**src/rtl/uart_cmd_pkg.sv**
```systemverilog
// Shared types and constants for the UART command framer.
// Frame-state enum, sync marker default, register width and PID register map.
package uart_cmd_pkg;

   typedef enum logic [2:0] {
      IDLE = 3'd0,
      ADDR = 3'd1,
      DHI  = 3'd2,
      DLO  = 3'd3,
      CHK  = 3'd4
   } cmd_state_t;

   localparam logic [7:0] SYNC_BYTE_DEFAULT = 8'hA5;
   localparam int         REG_W             = 16;

   localparam int REG_KP       = 0;
   localparam int REG_KI       = 1;
   localparam int REG_KD       = 2;
   localparam int REG_SETPOINT = 3;

endpackage

```
**src/rtl/uart_cmd_regfile.sv**
```systemverilog
// Config register file: one synchronous write port, all registers exposed flat.
// Register i appears at regs_out[REG_W*i +: REG_W].
module uart_cmd_regfile
   import uart_cmd_pkg::*;
#(
   parameter int NUM_REGS = 4,
   parameter int AW       = 2
) (
   input  logic                      clk,
   input  logic                      reset,
   input  logic                      wr_en,
   input  logic [AW-1:0]             wr_addr,
   input  logic [REG_W-1:0]          wr_data,
   output logic [NUM_REGS*REG_W-1:0] regs_out
);

   logic [REG_W-1:0] regs_q [NUM_REGS];
   logic [REG_W-1:0] regs_d [NUM_REGS];

   always_comb begin
      for (int i = 0; i < NUM_REGS; i++) begin
         regs_d[i] = regs_q[i];
         if (wr_en && (wr_addr == AW'(i))) begin
            regs_d[i] = wr_data;
         end
      end
   end

   always_ff @(posedge clk) begin
      if (reset) begin
         for (int i = 0; i < NUM_REGS; i++) begin
            regs_q[i] <= '0;
         end
      end else begin
         for (int i = 0; i < NUM_REGS; i++) begin
            regs_q[i] <= regs_d[i];
         end
      end
   end

   always_comb begin
      for (int i = 0; i < NUM_REGS; i++) begin
         regs_out[i*REG_W +: REG_W] = regs_q[i];
      end
   end

endmodule

```
**src/rtl/uart_cmd_ctrl.sv**
```systemverilog
// Frames UART RX bytes (SYNC, ADDR, DHI, DLO[, CHK]) into 16-bit register writes.
// Define UART_CMD_CHECKSUM_EN to require a trailing CHK byte equal to ADDR^DHI^DLO.
module uart_cmd_ctrl
   import uart_cmd_pkg::*;
#(
   parameter int         NUM_REGS     = 4,
   parameter int         TIMEOUT_CLKS = 100000,
   parameter logic [7:0] SYNC_BYTE    = SYNC_BYTE_DEFAULT,
   localparam int        AW           = (NUM_REGS > 1) ? $clog2(NUM_REGS) : 1
) (
   input  logic                      clk,
   input  logic                      reset,
   input  logic [7:0]                rx_data,
   input  logic                      rx_valid,
   output logic                      reg_wr_en,
   output logic [AW-1:0]             reg_wr_addr,
   output logic [REG_W-1:0]          reg_wr_data,
   output logic [NUM_REGS*REG_W-1:0] regs_out,
   output logic                      busy,
   output logic                      frame_err
);

   localparam int            CW        = $clog2(TIMEOUT_CLKS + 1);
   localparam logic [CW-1:0] CNT_MAX   = CW'(TIMEOUT_CLKS);
   localparam logic [CW-1:0] CNT_LIMIT = CW'(TIMEOUT_CLKS - 1);

   cmd_state_t       state_q, state_d;
   logic [CW-1:0]    cnt_q, cnt_d;
   logic [AW-1:0]    addr_q, addr_d;
   logic [7:0]       dhi_q, dhi_d;
   logic             reg_wr_en_q, reg_wr_en_d;
   logic [AW-1:0]    reg_wr_addr_q, reg_wr_addr_d;
   logic [REG_W-1:0] reg_wr_data_q, reg_wr_data_d;
   logic             frame_err_q, frame_err_d;
`ifdef UART_CMD_CHECKSUM_EN
   logic [7:0]       dlo_q, dlo_d;
   logic [7:0]       chk_q, chk_d;
`endif

   always_comb begin
      state_d       = state_q;
      cnt_d         = cnt_q;
      addr_d        = addr_q;
      dhi_d         = dhi_q;
      reg_wr_en_d   = 1'b0;
      reg_wr_addr_d = reg_wr_addr_q;
      reg_wr_data_d = reg_wr_data_q;
      frame_err_d   = 1'b0;
`ifdef UART_CMD_CHECKSUM_EN
      dlo_d         = dlo_q;
      chk_d         = chk_q;
`endif

      // Inter-byte timer: only runs while a frame is open, saturates instead of wrapping
      if ((state_q == IDLE) || rx_valid) begin
         cnt_d = '0;
      end else if (cnt_q != CNT_MAX) begin
         cnt_d = cnt_q + CW'(1);
      end

      if (rx_valid) begin
         case (state_q)
            IDLE: begin
               if (rx_data == SYNC_BYTE) begin
                  state_d = ADDR;
               end
            end
            ADDR: begin
               if (int'(rx_data) >= NUM_REGS) begin
                  frame_err_d = 1'b1;
                  state_d     = IDLE;
               end else begin
                  addr_d  = rx_data[AW-1:0];
                  state_d = DHI;
`ifdef UART_CMD_CHECKSUM_EN
                  chk_d   = rx_data;
`endif
               end
            end
            DHI: begin
               dhi_d   = rx_data;
               state_d = DLO;
`ifdef UART_CMD_CHECKSUM_EN
               chk_d   = chk_q ^ rx_data;
`endif
            end
            DLO: begin
`ifdef UART_CMD_CHECKSUM_EN
               dlo_d   = rx_data;
               chk_d   = chk_q ^ rx_data;
               state_d = CHK;
`else
               reg_wr_en_d   = 1'b1;
               reg_wr_addr_d = addr_q;
               reg_wr_data_d = {dhi_q, rx_data};
               state_d       = IDLE;
`endif
            end
`ifdef UART_CMD_CHECKSUM_EN
            CHK: begin
               if (rx_data == chk_q) begin
                  reg_wr_en_d   = 1'b1;
                  reg_wr_addr_d = addr_q;
                  reg_wr_data_d = {dhi_q, dlo_q};
               end else begin
                  frame_err_d = 1'b1;
               end
               state_d = IDLE;
            end
`endif
            default: state_d = IDLE;
         endcase
      end else if ((state_q != IDLE) && (cnt_q == CNT_LIMIT)) begin
         frame_err_d = 1'b1;
         state_d     = IDLE;
      end
   end

   always_ff @(posedge clk) begin
      if (reset) begin
         state_q       <= IDLE;
         cnt_q         <= '0;
         addr_q        <= '0;
         dhi_q         <= '0;
         reg_wr_en_q   <= 1'b0;
         reg_wr_addr_q <= '0;
         reg_wr_data_q <= '0;
         frame_err_q   <= 1'b0;
`ifdef UART_CMD_CHECKSUM_EN
         dlo_q         <= '0;
         chk_q         <= '0;
`endif
      end else begin
         state_q       <= state_d;
         cnt_q         <= cnt_d;
         addr_q        <= addr_d;
         dhi_q         <= dhi_d;
         reg_wr_en_q   <= reg_wr_en_d;
         reg_wr_addr_q <= reg_wr_addr_d;
         reg_wr_data_q <= reg_wr_data_d;
         frame_err_q   <= frame_err_d;
`ifdef UART_CMD_CHECKSUM_EN
         dlo_q         <= dlo_d;
         chk_q         <= chk_d;
`endif
      end
   end

   // Write port is fed from the same next-state values so regs_out updates with reg_wr_en
   uart_cmd_regfile #(
      .NUM_REGS (NUM_REGS),
      .AW       (AW)
   ) u_regfile (
      .clk      (clk),
      .reset    (reset),
      .wr_en    (reg_wr_en_d),
      .wr_addr  (reg_wr_addr_d),
      .wr_data  (reg_wr_data_d),
      .regs_out (regs_out)
   );

   assign reg_wr_en   = reg_wr_en_q;
   assign reg_wr_addr = reg_wr_addr_q;
   assign reg_wr_data = reg_wr_data_q;
   assign frame_err   = frame_err_q;
   assign busy        = (state_q != IDLE);

endmodule

```
**config.mk**
```make
export PLATFORM = asap7
export DESIGN_NAME = uart_cmd_ctrl
export DESIGN_NICKNAME = d
export VERILOG_FILES = /design/src/rtl/uart_cmd_pkg.sv /design/src/rtl/uart_cmd_regfile.sv /design/src/rtl/uart_cmd_ctrl.sv
export SDC_FILE = /design/constraint.sdc
export NUM_CORES = 1
export LEC_CHECK = 0
export ABC_AREA = 1
export BUFFER_PORTS_ARGS = -buffer_cell BUFx2_ASAP7_75t_R
export CAP_MARGIN = 20
export CORE_UTILIZATION = 35
export CORNER = BC
export CTS_BUF_LIST = BUFx4_ASAP7_75t_R
export DETAILED_ROUTE_END_ITERATION = 7
export GPL_TIMING_DRIVEN = 0
export HOLD_SLACK_MARGIN = 10.0
export PLACE_DENSITY = 0.56
export SETUP_SLACK_MARGIN = 50.0
export SLEW_MARGIN = 20
export SYNTH_ARGS = -nofsm -noshare
export SYNTH_HDL_FRONTEND = slang
export SYNTH_SLANG_ARGS = --single-unit
```
**constraint.sdc**
```tcl
# times in ps, capacitances in fF
create_clock -name clk -period 210 [get_ports clk]
set_clock_uncertainty 10 [all_clocks]
set_input_delay 63 -clock clk [delete_from_list [all_inputs] [get_ports clk]]
set_output_delay 63 -clock clk [all_outputs]
set_load 10 [all_outputs]
```
### After elaboration in Yosys (flattened, before gate mapping)

Memory sizes are Yosys's and may differ from the RTL's.
Index checks and enable logic that the tools add are counted.

| cells by class | value |
|---|---|
| $add $sub $neg | 1 |
| bitwise gates (word level) | 5 |
| equal/unequal tests | 10 |
| reductions and logical operators | 14 |
| magnitude comparators | 1 |
| multiplexer cells | 26 |

Operators by type and width:

| operator | number |
|---|---|
| 16-bit two-way mux | 10 |
| 17-bit by 1-bit adder with 17-bit output, second input constant | 1 |
| 17-bit equality test, second input constant | 1 |
| 17-bit inequality test, second input constant | 1 |
| 1-bit two-way mux | 9 |
| 3-bit two-way mux | 3 |
| 3-bit one-hot mux with 3 select lines | 1 |
| 8-bit equality test, second input constant | 1 |
| 8-bit by 3-bit >= comparator with 1-bit output, second input constant | 1 |
| 3-bit by 2-bit equality test with 1-bit output, second input constant | 2 |
| 2-bit two-way mux | 3 |
| 1-bit logical AND | 5 |
| 2-bit equality test, second input constant | 2 |
| 1-bit bitwise OR | 4 |
| 2-bit AND reduction | 2 |
| 3-bit by 1-bit equality test with 1-bit output, second input constant | 1 |
| 3-bit zero test | 1 |
| 3-bit by 2-bit inequality test with 1-bit output, second input constant | 1 |
| 3-bit AND reduction | 1 |
| 3-bit nonzero test | 1 |
| 2-bit by 1-bit equality test with 1-bit output, second input constant | 1 |
| 2-bit zero test | 1 |
| 2-bit nonzero test | 1 |
| 2-bit OR reduction | 1 |
| other kinds (2) | 2 |

| word-level totals | value |
|---|---|
| RAM bits | 64 |
| input bits | 11 |
| output and inout port bits | 85 |
| bits in registers | 50 |
| memories kept | 1 |

Memories:

| name | words | width | read ports | clocked after memory_dff | wr ports | line | text |
|---|---|---|---|---|---|---|---|
| u_regfile.regs_q | 4 | 16 | 4 | 0 | 4 | uart_cmd_regfile.sv:17 | `logic [REG_W-1:0] regs_q [NUM_REGS];` |

### Longest topological paths before layout

Gate-level depths: netlist of the first run.

| depth | value |
|---|---|
| depth after elaboration | 7 |
| depth in mapped cells | 9 |
| depth with buffers taken out | 8 |

### Modules after synthesis

A second synthesis of the first run with hierarchy kept.

| unflattened totals | value |
|---|---|
| cell total of the unflattened synthesis | 653 |
| area, all modules | 84.972 um2 |

Modules (own cells, without submodules):

| module | area each (um2) | seq. area each (um2) | times used | cells an instance |
|---|---|---|---|---|
| uart_cmd_regfile | 47.093 | 18.662 | 1 | 357 |
| uart_cmd_ctrl | 37.879 | 14.288 | 1 | 296 |

### Worst setup path after synthesis of the first run

Ideal clock, no wire load.

| path | value |
|---|---|
| path type | input to register |
| start point | input port rx_valid |
| end point | memory u_regfile.regs_q[2][1], in the netlist u_regfile.regs_q[0][33] |
| cell stages on the path | 8 |
| setup time | 15.2 ps |
| arrival time | 185.8 ps |
| path slack | -1.0 ps |
| cells stage by stage | BUFx6f NAND2x2 INVx4 NAND2x2 NOR2x2 BUFx6f AOI21x1 OA21x2 |

RTL lines:

| element | line | text |
|---|---|---|
| from (decl) | uart_cmd_ctrl.sv:14 | `input logic rx_valid,` |
| to (decl) | uart_cmd_regfile.sv:17 |  |

==> flow_metrics.env, run 1 <==
export IMPL_finalSetupViolCount=0
export IMPL_ys_top_cells_by_area="DFFHQNx1 44%, OA21x2 12%, AOI21x1 11%"
export IMPL_critPathKind="reg -> reg"
export IMPL_numCtsBuffers=17
export IMPL_clk_pin_slew_ps=18
export IMPL_yosysTopAreaCell="DFFHQNx1"
export IMPL_synth_ff_type="DFFHQNx1"
export IMPL_synth_top_area_share_pct=44.4
export IMPL_slew_headroom_pct=83.3
export IMPL_rsz0062_at_grt="true"
export IMPL_synth_seq_cells=113
export IMPL_gp_congestion=0.530
export IMPL_drt_initial_drc_count=65
export IMPL_clockBufferDepth=2
export IMPL_clkLatencyLatePin_ps=56
export IMPL_grt_max_degree=17
export IMPL_dp_hpwl_mm=1.25
export IMPL_yosysUniqueCellTypes=24
export IMPL_drc=0
export IMPL_hold_violations=0
export IMPL_diodes=0
export IMPL_dr_pass1_iters=4
export IMPL_cts_sinks=113
export IMPL_syn_area_per_cell_um2=0.127
export IMPL_p_leak_nw=88.3
export IMPL_crit_arrival_ps=244
export IMPL_fin_crit_ps=207
export IMPL_hp_class="in -> reg"
export IMPL_setup_ws_ps=2.54
export IMPL_worstPathMaxFanout=5
export IMPL_worst_ir_drop_vdd_mv=4.71
export IMPL_start_kind="register"
export IMPL_worstReg2RegStart="state_q[1]"
export IMPL_grt_pass1_wl_mm=2.73
export IMPL_grt_remaining_overflow=0
export IMPL_start_util_pct=35.7
export IMPL_avgViaCountPerCell=6.12
export IMPL_synth_common_cells="123 x INVx1, 113 x DFFHQNx1, 87 x OA21x2"
export IMPL_min_to="dhi_q[4]"
export IMPL_cts_root_buffer="BUFx4"
export IMPL_hold_start="rx_data[4]"
export IMPL_grt_pass1_vias=5325
export IMPL_synth_most_common_cell="INVx1"
export IMPL_synth_warnings=1
export IMPL_syn_num_nets=597
export IMPL_r2r_slack_ps=3
export IMPL_holdPathStages=2
export IMPL_drive_gt1_share_pct=58.1
export IMPL_async_flop_share_pct=0
export IMPL_area_growth_pct=45.1
export IMPL_grt_usage_pct=7.90
export IMPL_power_density_mw_per_mm2=13600
export IMPL_syn_instance_count=586
export IMPL_syn_cell_area_um2=74.1
export IMPL_hold_buffers=0
export IMPL_vias=5718
export IMPL_drv_slew=0
export IMPL_routed_wl_mm=1.82
export IMPL_rr_endpoint="u_regfile.regs_q[0][5]"
export IMPL_reg2reg_depth=9
export IMPL_hold_ws_ps=16.0
export IMPL_die_h_um=16.6
export IMPL_end_kind="register"
export IMPL_seq_area_frac_synth_pct=44.4
export IMPL_die_area_um2=274
export IMPL_core_um2=208
export IMPL_cts_htree_levels=4
export IMPL_tritoncts="built"
export IMPL_fin_crit_sh_pct=98.8
export IMPL_num_nets_final=828
export IMPL_cp_required_ps=247
export IMPL_tightest_slew_ps=53.4
export IMPL_die_w_um=16.6
export IMPL_wl_per_cell_um=1.95
export IMPL_ios=96
export IMPL_ant_nets=0
export IMPL_place_ws_ps=-12.5
export IMPL_num_rows=53
export IMPL_portBuffers=93
export IMPL_outcome="finished clean"
export IMPL_max_freq_mhz=4820
export IMPL_cap_violations=0
## cells in the final DEF, fill, tap and decap left out, drive strengths merged
master / n
BUF: 260
INV: 137
DFFHQN: 113
OA21: 87
AOI21: 70
NOR2: 61
NAND2: 29
AO21: 21
AND3: 18
AND2: 10
NAND3: 7
NOR3: 5
OAI21: 3
OA211: 3
OR2: 2
AND4: 1
XNOR2: 1
XOR2: 1
## stage by stage
stage	TNS (ps)	power (mW)	util, %	cells	cell area, um^2
after floorplan	0	0.883	-	586	74.9
after global placement	-441	0.895	40.8	785	84.8
after detailed placement	-475	0.896	40.8	785	84.8
after CTS	0	1.48	49.0	889	102
after global routing	-29.9	1.51	51.8	935	108
final	0	1.47	51.8	935	108
## worst max-delay path, stage by stage (launching register included)
cell and delay [ps]:
DFFHQNx2 47, BUFx3 18, NOR2x2 9, NAND2x2 17
BUFx6f 17, BUFx6f 14, NOR2x1 7, AO21x2 29
AOI21x1 11, OA21x2 17
## registers in the layout, summed over array words and instances, names as in the netlist
| name | cells |
|---|---|
| state_q | 2 |
| reg_wr_data | 16 |
| cnt_q | 17 |
| reg_wr_en | 1 |
| frame_err | 1 |
| u_regfile.regs_q | 64 |
| dhi_q | 8 |
| reg_wr_addr | 2 |
| addr_q | 2 |
## timing repair
item	4_1_cts	5_1_grt
setup buffers	69	41
pin swaps	17	49
resized for setup	320	53
endpoints found under the setup margin	188	190
gates cloned	4	5
## layout make-up
cell class / count / area [um^2]
Multi-Input combinational cell: 319 / 34.4
Clock buffer: 19 / 1.94
Clock inverter: 12 / 1.06
Sequential cell: 113 / 33.0
Tap cell: 106 / 3.09
Buffer: 30 / 3.40
Inverter: 125 / 6.47
Timing Repair Buffer: 211 / 24.3
Fill cell: 1094 / 100
## cells by family after synthesis
kind of cell	share of synthesized area (%)
and+or+nand+nor	17.5
DFF	44.4
buffers and inverters	11.2
AOI/OAI and AO/OA	26.4
xor gates and xnor gates	0.433
## metal layers
metal | up-vias | wire (um) | global-route usage, %
M1 | 2292 | - | -
M2 | 3118 | 776 | 18.4
M3 | 245 | 887 | 15.5
M4 | 63 | 108 | 2.39
M5 | 0 | 52 | 2.24
M6 | 0 | 0 | 0
M7 | - | 0 | 0
## how the worst max path moves through the flow
stage	slack (ps)	end	depth (start not counted)	startpoint
after global routing	-3	busy	2	state_q[0]
final	3	u_regfile.regs_q[0][5]	9	state_q[1]
after floorplan	2	u_regfile.regs_q[0][33]	8	rx_valid
after global placement	-12	u_regfile.regs_q[0][42]	8	rx_valid
after detailed placement	-13	u_regfile.regs_q[0][38]	8	rx_valid
after CTS	0.5	busy	2	state_q[0]
## where the power goes
part	switching, mW	internal (mW)	total [mW]	leakage, nW
Clock	0.352	0.250	0.602	2.25
Combinational	0.0374	0.0208	0.0582	67.2
Sequential	0.0000249	0.808	0.808	18.8
Total	0.389	1.08	1.47	88.3
(Power assumes the default switching activity.)
==> inputs of run 2 (changes only) <==
Settings changed: CORE_UTILIZATION 35 to 47, PLACE_DENSITY 0.56 to 0.7.
==> flow_metrics.env, run 2 (synthesized netlist as in run 1, its figures left out) <==
export IMPL_cts_root_buffer="BUFx4"
export IMPL_rsz0062_at_grt="true"
export IMPL_drt_initial_drc_count=51
export IMPL_end_kind="register"
export IMPL_drv_slew=0
export IMPL_setup_ws_ps=-0.262
export IMPL_dp_cells=771
export IMPL_regMostFlops="u_regfile.regs_q"
export IMPL_largest_reg_flops=64
export IMPL_power_frac_clock_pct=39.3
export IMPL_power_switching_mw=0.336
export IMPL_cap_violations=0
export IMPL_grt_pass1_vias=5404
export IMPL_p_int_mw=1.09
export IMPL_max_freq_mhz=4760
export IMPL_cp_cell_sequence="BUFx3, NOR2x2, NAND2x2, INVx4, NAND2x2, NOR2x2, BUFx6f, AOI21x1, OA21x2"
export IMPL_gp_congestion=0.523
export IMPL_die_area_um2=212
export IMPL_outcome="complete, but fails checks"
export IMPL_tritoncts="built"
export IMPL_routed_wl_mm=1.79
export IMPL_final_cells=921
export IMPL_fill_cells=741
export IMPL_power_density_mw_per_mm2=13400
export IMPL_clk_pin_slew_ps=16
export IMPL_grt_usage_pct=10.3
export IMPL_violations="negative setup slack"
export IMPL_core_um2=156
export IMPL_fin_crit_ps=210
export IMPL_dp_hpwl_mm=1.16
export IMPL_critPathKind="reg -> reg"
export IMPL_wl_per_cell_um=1.94
export IMPL_clockBufferDepth=2
export IMPL_final_cell_mix="111 x BUFx6f, 111 x DFFHQNx1, 106 x BUFx3"
export IMPL_start_kind="register"
export IMPL_tightest_slew_ps=51.2
export IMPL_hp_class="in -> reg"
export IMPL_cts_htree_levels=4
export IMPL_drc=0
export IMPL_worstPathMaxFanout=6
export IMPL_cts_sinks=113
export IMPL_num_rows=46
export IMPL_p_leak_nw=87.7
export IMPL_multi_input_area_um2=34.1
export IMPL_portBuffers=93
export IMPL_p_comb_share_pct=4.0
export IMPL_ios=96
export IMPL_crit_arrival_ps=246
export IMPL_diodes=0
export IMPL_fin_crit_sh_pct=100
export IMPL_finalSetupViolCount=3
export IMPL_start_util_pct=47.6
export IMPL_slew_headroom_pct=84.0
export IMPL_hold_violations=0
export IMPL_seqPwrFrac_pct=56.7
export IMPL_die_w_um=14.6
export IMPL_ff_latch_area_um2=33.0
export IMPL_crit_slowest_cell="DFFHQNx2"
export IMPL_hold_ws_ps=17.5
export IMPL_die_h_um=14.6
export IMPL_ant_nets=0
export IMPL_vias=5768
export IMPL_dr_pass1_iters=3
export IMPL_critPathBufInv=3
export IMPL_place_ws_ps=-9.95
export IMPL_grt_max_degree=17
export IMPL_clkLatencyLatePin_ps=54
export IMPL_num_nets_final=828
export IMPL_worst_ir_drop_vdd_mv=4.47
export IMPL_area_growth_pct=44.1
export IMPL_slowest_delay_ps=47
export IMPL_grt_remaining_overflow=0
export IMPL_swShare_pct=23.5
export IMPL_numCtsBuffers=17
export IMPL_avgViaCountPerCell=6.26
export IMPL_cp_required_ps=246
export IMPL_crit_family="simple AND/OR/NAND/NOR gates"
export IMPL_grt_pass1_wl_mm=2.72
export IMPL_drive_gt1_share_pct=57.7
-- run 2: changes by cell type in the layout (fill, tap and decap cells not counted), sizes merged --
| cell | delta |
|---|---|
| BUF | +4 |
| AND3 | -1 |
| INV | -3 |
-- run 2: worst reg2reg max path, delay by kind of cell (launching register included) --
kind / cells / stage delay (ps)
AND/OR/NAND/NOR: 4 / 65
buffers and inverters: 3 / 54
flip-flops: 1 / 47
AO/OA/AOI/OAI: 2 / 27
-- run 2: area by class of cell --
type                       instances  area share, %
multi-input combinational        318           31.9
sequential                       113           30.9
timing repair buffer             212           22.8
inverter                         125           6.04
buffer                            30           3.21
tap                               92           2.51
clock buffer                      22           2.10
clock inverter                     9          0.518
-- run 2: path summary, 6_finish.rpt --
kind                        endpoint       start  cells after the start  slack [ps]
min                         dhi_q[4]  rx_data[4]                      2          18
max          u_regfile.regs_q[0][39]  state_q[1]                      9        -0.3
max reg2reg  u_regfile.regs_q[0][39]  state_q[1]                      9        -0.3
min reg2reg                cnt_q[14]   cnt_q[14]                      1          30
-- run 2: per-stage QoR --
step / utilization [%] / cell area [um^2] / setup TNS [ps] / power (mW)
6_report: 68.7 / 107 / -0.551 / 1.43
5_1_grt: 68.7 / 107 / -131 / 1.46
4_1_cts: 65.7 / 102 / 0 / 1.43
3_5_place_dp: 54.2 / 84.4 / -310 / 0.894
3_3_place_gp: 54.2 / 84.4 / -250 / 0.894
2_1_floorplan: - / 74.9 / 0 / 0.883
-- run 2: metal layers --
metal | vias to the layer above | wire length [um] | track usage [%]
M7 | - | 0 | 0
M6 | 0 | 0 | 0
M5 | 0 | 60 | 3.00
M4 | 71 | 140 | 3.15
M3 | 301 | 922 | 21.4
M2 | 3105 | 665 | 22.4
M1 | 2291 | - | -
-- run 2: power by group through the flow --
stage	registers [mW]	logic [mW]	clock network [mW]
floorplan	0.838	0.0445	0
global placement	0.838	0.0563	0
detailed placement	0.838	0.0564	0
CTS	0.810	0.0569	0.566
global route	0.809	0.0599	0.593
finish	0.810	0.0572	0.561
-- run 2: timing repair --
action                                  in CTS  in global routing
endpoints found under the hold margin        0                  0
pin swaps                                   20                 18
setup buffers                               70                 40
gates cloned                                 9                  0
gates resized for setup                    329                 43
endpoints found under the setup margin     186                195
hold buffers                                 0                  0
==> inputs of run 3 (changes only) <==
Settings changed: CAP_MARGIN 20 to unset, CORE_ASPECT_RATIO set to 0.5, PLACE_DENSITY 0.7 to 0.68.
Clock period 210 ps to 205 ps, I/O delays scaled along.
==> flow_metrics.env, run 3 (synthesized netlist as in run 1, its figures left out) <==
export IMPL_tritoncts="built"
export IMPL_final_cells=869
export IMPL_numCtsBuffers=17
export IMPL_grt_max_degree=17
export IMPL_diodes=0
export IMPL_grt_pass1_wl_mm=2.58
export IMPL_grtUsagem3_pct=19.1
export IMPL_multi_input_area_um2=34.5
export IMPL_num_nets_final=803
export IMPL_ios=96
export IMPL_final_common_cell="BUFx6f"
export IMPL_drt_initial_drc_count=69
export IMPL_max_freq_mhz=4740
export IMPL_p_int_mw=1.09
export IMPL_wl_per_cell_um=1.91
export IMPL_slowest_delay_ps=50
export IMPL_cts_htree_levels=4
export IMPL_hold_violations=0
export IMPL_crit_slowest_cell="DFFHQNx2"
export IMPL_die_h_um=10.9
export IMPL_violations="negative setup slack"
export IMPL_regMostFlops="u_regfile.regs_q"
export IMPL_top_usage_layer="M2"
export IMPL_clockBufferDepth=2
export IMPL_grt_usage_pct=9.56
export IMPL_grt_pass1_vias=5170
export IMPL_final_cell_mix="112 x BUFx6f, 109 x DFFHQNx1, 87 x OA21x2"
export IMPL_die_w_um=19.8
export IMPL_cts_root_buffer="BUFx4"
export IMPL_fin_total_pwr_mw=1.52
export IMPL_hp_class="in -> reg"
export IMPL_design_area_um2=105
export IMPL_vias=5558
export IMPL_worst_ir_drop_vdd_mv=5.20
export IMPL_dr_pass1_iters=4
export IMPL_setup_ws_ps=-5.88
export IMPL_drive_gt1_share_pct=55.8
export IMPL_area_growth_pct=41.0
export IMPL_m4_usage_pct=2.58
export IMPL_num_rows=32
export IMPL_worstPathMaxFanout=2
export IMPL_core_um2=153
export IMPL_largest_reg_flops=64
export IMPL_grt_remaining_overflow=0
export IMPL_avgViaCountPerCell=6.40
export IMPL_power_density_mw_per_mm2=14500
export IMPL_routed_wl_mm=1.66
export IMPL_place_ws_ps=-14.0
export IMPL_ant_nets=0
export IMPL_end_kind="output pin"
export IMPL_power_switching_mw=0.422
export IMPL_cp_cell_sequence="NAND2x2, BUFx6f"
export IMPL_drv_slew=0
export IMPL_clk_pin_slew_ps=18
export IMPL_slew_headroom_pct=84.2
export IMPL_die_area_um2=215
export IMPL_ff_latch_area_um2=33.0
export IMPL_critPathKind="reg -> out"
export IMPL_crit_arrival_ps=139
export IMPL_p_leak_nw=85.7
export IMPL_portBuffers=93
export IMPL_crit_family="flip-flops"
export IMPL_rsz0062_at_grt="true"
export IMPL_fill_cells=763
export IMPL_seqPwrFrac_pct=54.5
export IMPL_fin_crit_ps=211
export IMPL_cap_violations=0
export IMPL_hold_buffers=0
export IMPL_critPathBufInv=1
export IMPL_start_kind="register"
export IMPL_cts_sinks=113
export IMPL_tightest_slew_ps=50.7
export IMPL_dp_hpwl_mm=1.12
export IMPL_outcome="complete, but fails checks"
export IMPL_finalSetupViolCount=26
export IMPL_place_area_um2=83.5
export IMPL_p_comb_share_pct=3.9
export IMPL_fin_crit_sh_pct=103
export IMPL_clkLatencyLatePin_ps=54
export IMPL_start_util_pct=48.4
export IMPL_use_m2_pct=21.6
export IMPL_drc=0
export IMPL_post_route_util_pct=68.3
export IMPL_cp_required_ps=134
export IMPL_power_frac_clock_pct=41.6
export IMPL_dp_cells=743
export IMPL_gp_congestion=0.566
export IMPL_swShare_pct=27.9
==> run 3: worst paths after layout <==
| kind | startpoint | to | slack, ps | depth (start not counted) |
|---|---|---|---|---|
| setup / recovery | state_q[0] | busy | -6 | 2 |
| hold / removal | rx_data[4] | dhi_q[4] | 17 | 2 |
| setup reg to reg | state_q[0] | u_regfile.regs_q[0][33] | -4 | 9 |
| hold reg to reg | cnt_q[14] | cnt_q[14] | 31 | 1 |
==> run 3: cell type report <==
type | instances | area share [%]
Buffer | 30 | 3.40
Clock buffer | 17 | 1.66
Clock inverter | 15 | 1.31
Inverter | 125 | 6.00
Multi-Input combinational cell | 318 | 33.0
Sequential cell | 113 | 31.6
Tap cell | 64 | 1.78
Timing Repair Buffer | 187 | 21.3
==> run 3: per-stage QoR <==
stage / TNS [ps] / hold slack, ps
2_1_floorplan: -21.4 / 27.9
3_3_place_gp: -564 / 29.6
3_5_place_dp: -562 / 29.7
4_1_cts: -40.5 / 14.7
5_1_grt: -329 / 13.4
6_report: -42.8 / 16.7
==> run 3: metal layers <==
metal	wire (um)	share of wire (%)	vias up
M1	-	-	2239
M2	671	40	2965
M3	815	49	262
M4	109	6.6	88
M5	60	3.6	2
M6	0	0	2
M7	1	0.060	-
==> run 3: what timing repair did <==
item | 4_1_cts | 5_1_grt
gates resized for setup | 325 | 36
pin swaps | 21 | 14
setup buffers | 64 | 23
endpoints found under the setup margin | 197 | 198
cloned | 6 | 1
==> run 3: power groups by stage <==
stage               registers (mW)  logic [mW]  clock network (mW)
floorplan                    0.859      0.0456                   0
global placement             0.859      0.0580                   0
detailed placement           0.859      0.0584                   0
CTS                          0.827      0.0587               0.633
global route                 0.826      0.0618               0.660
finish                       0.827      0.0588               0.630
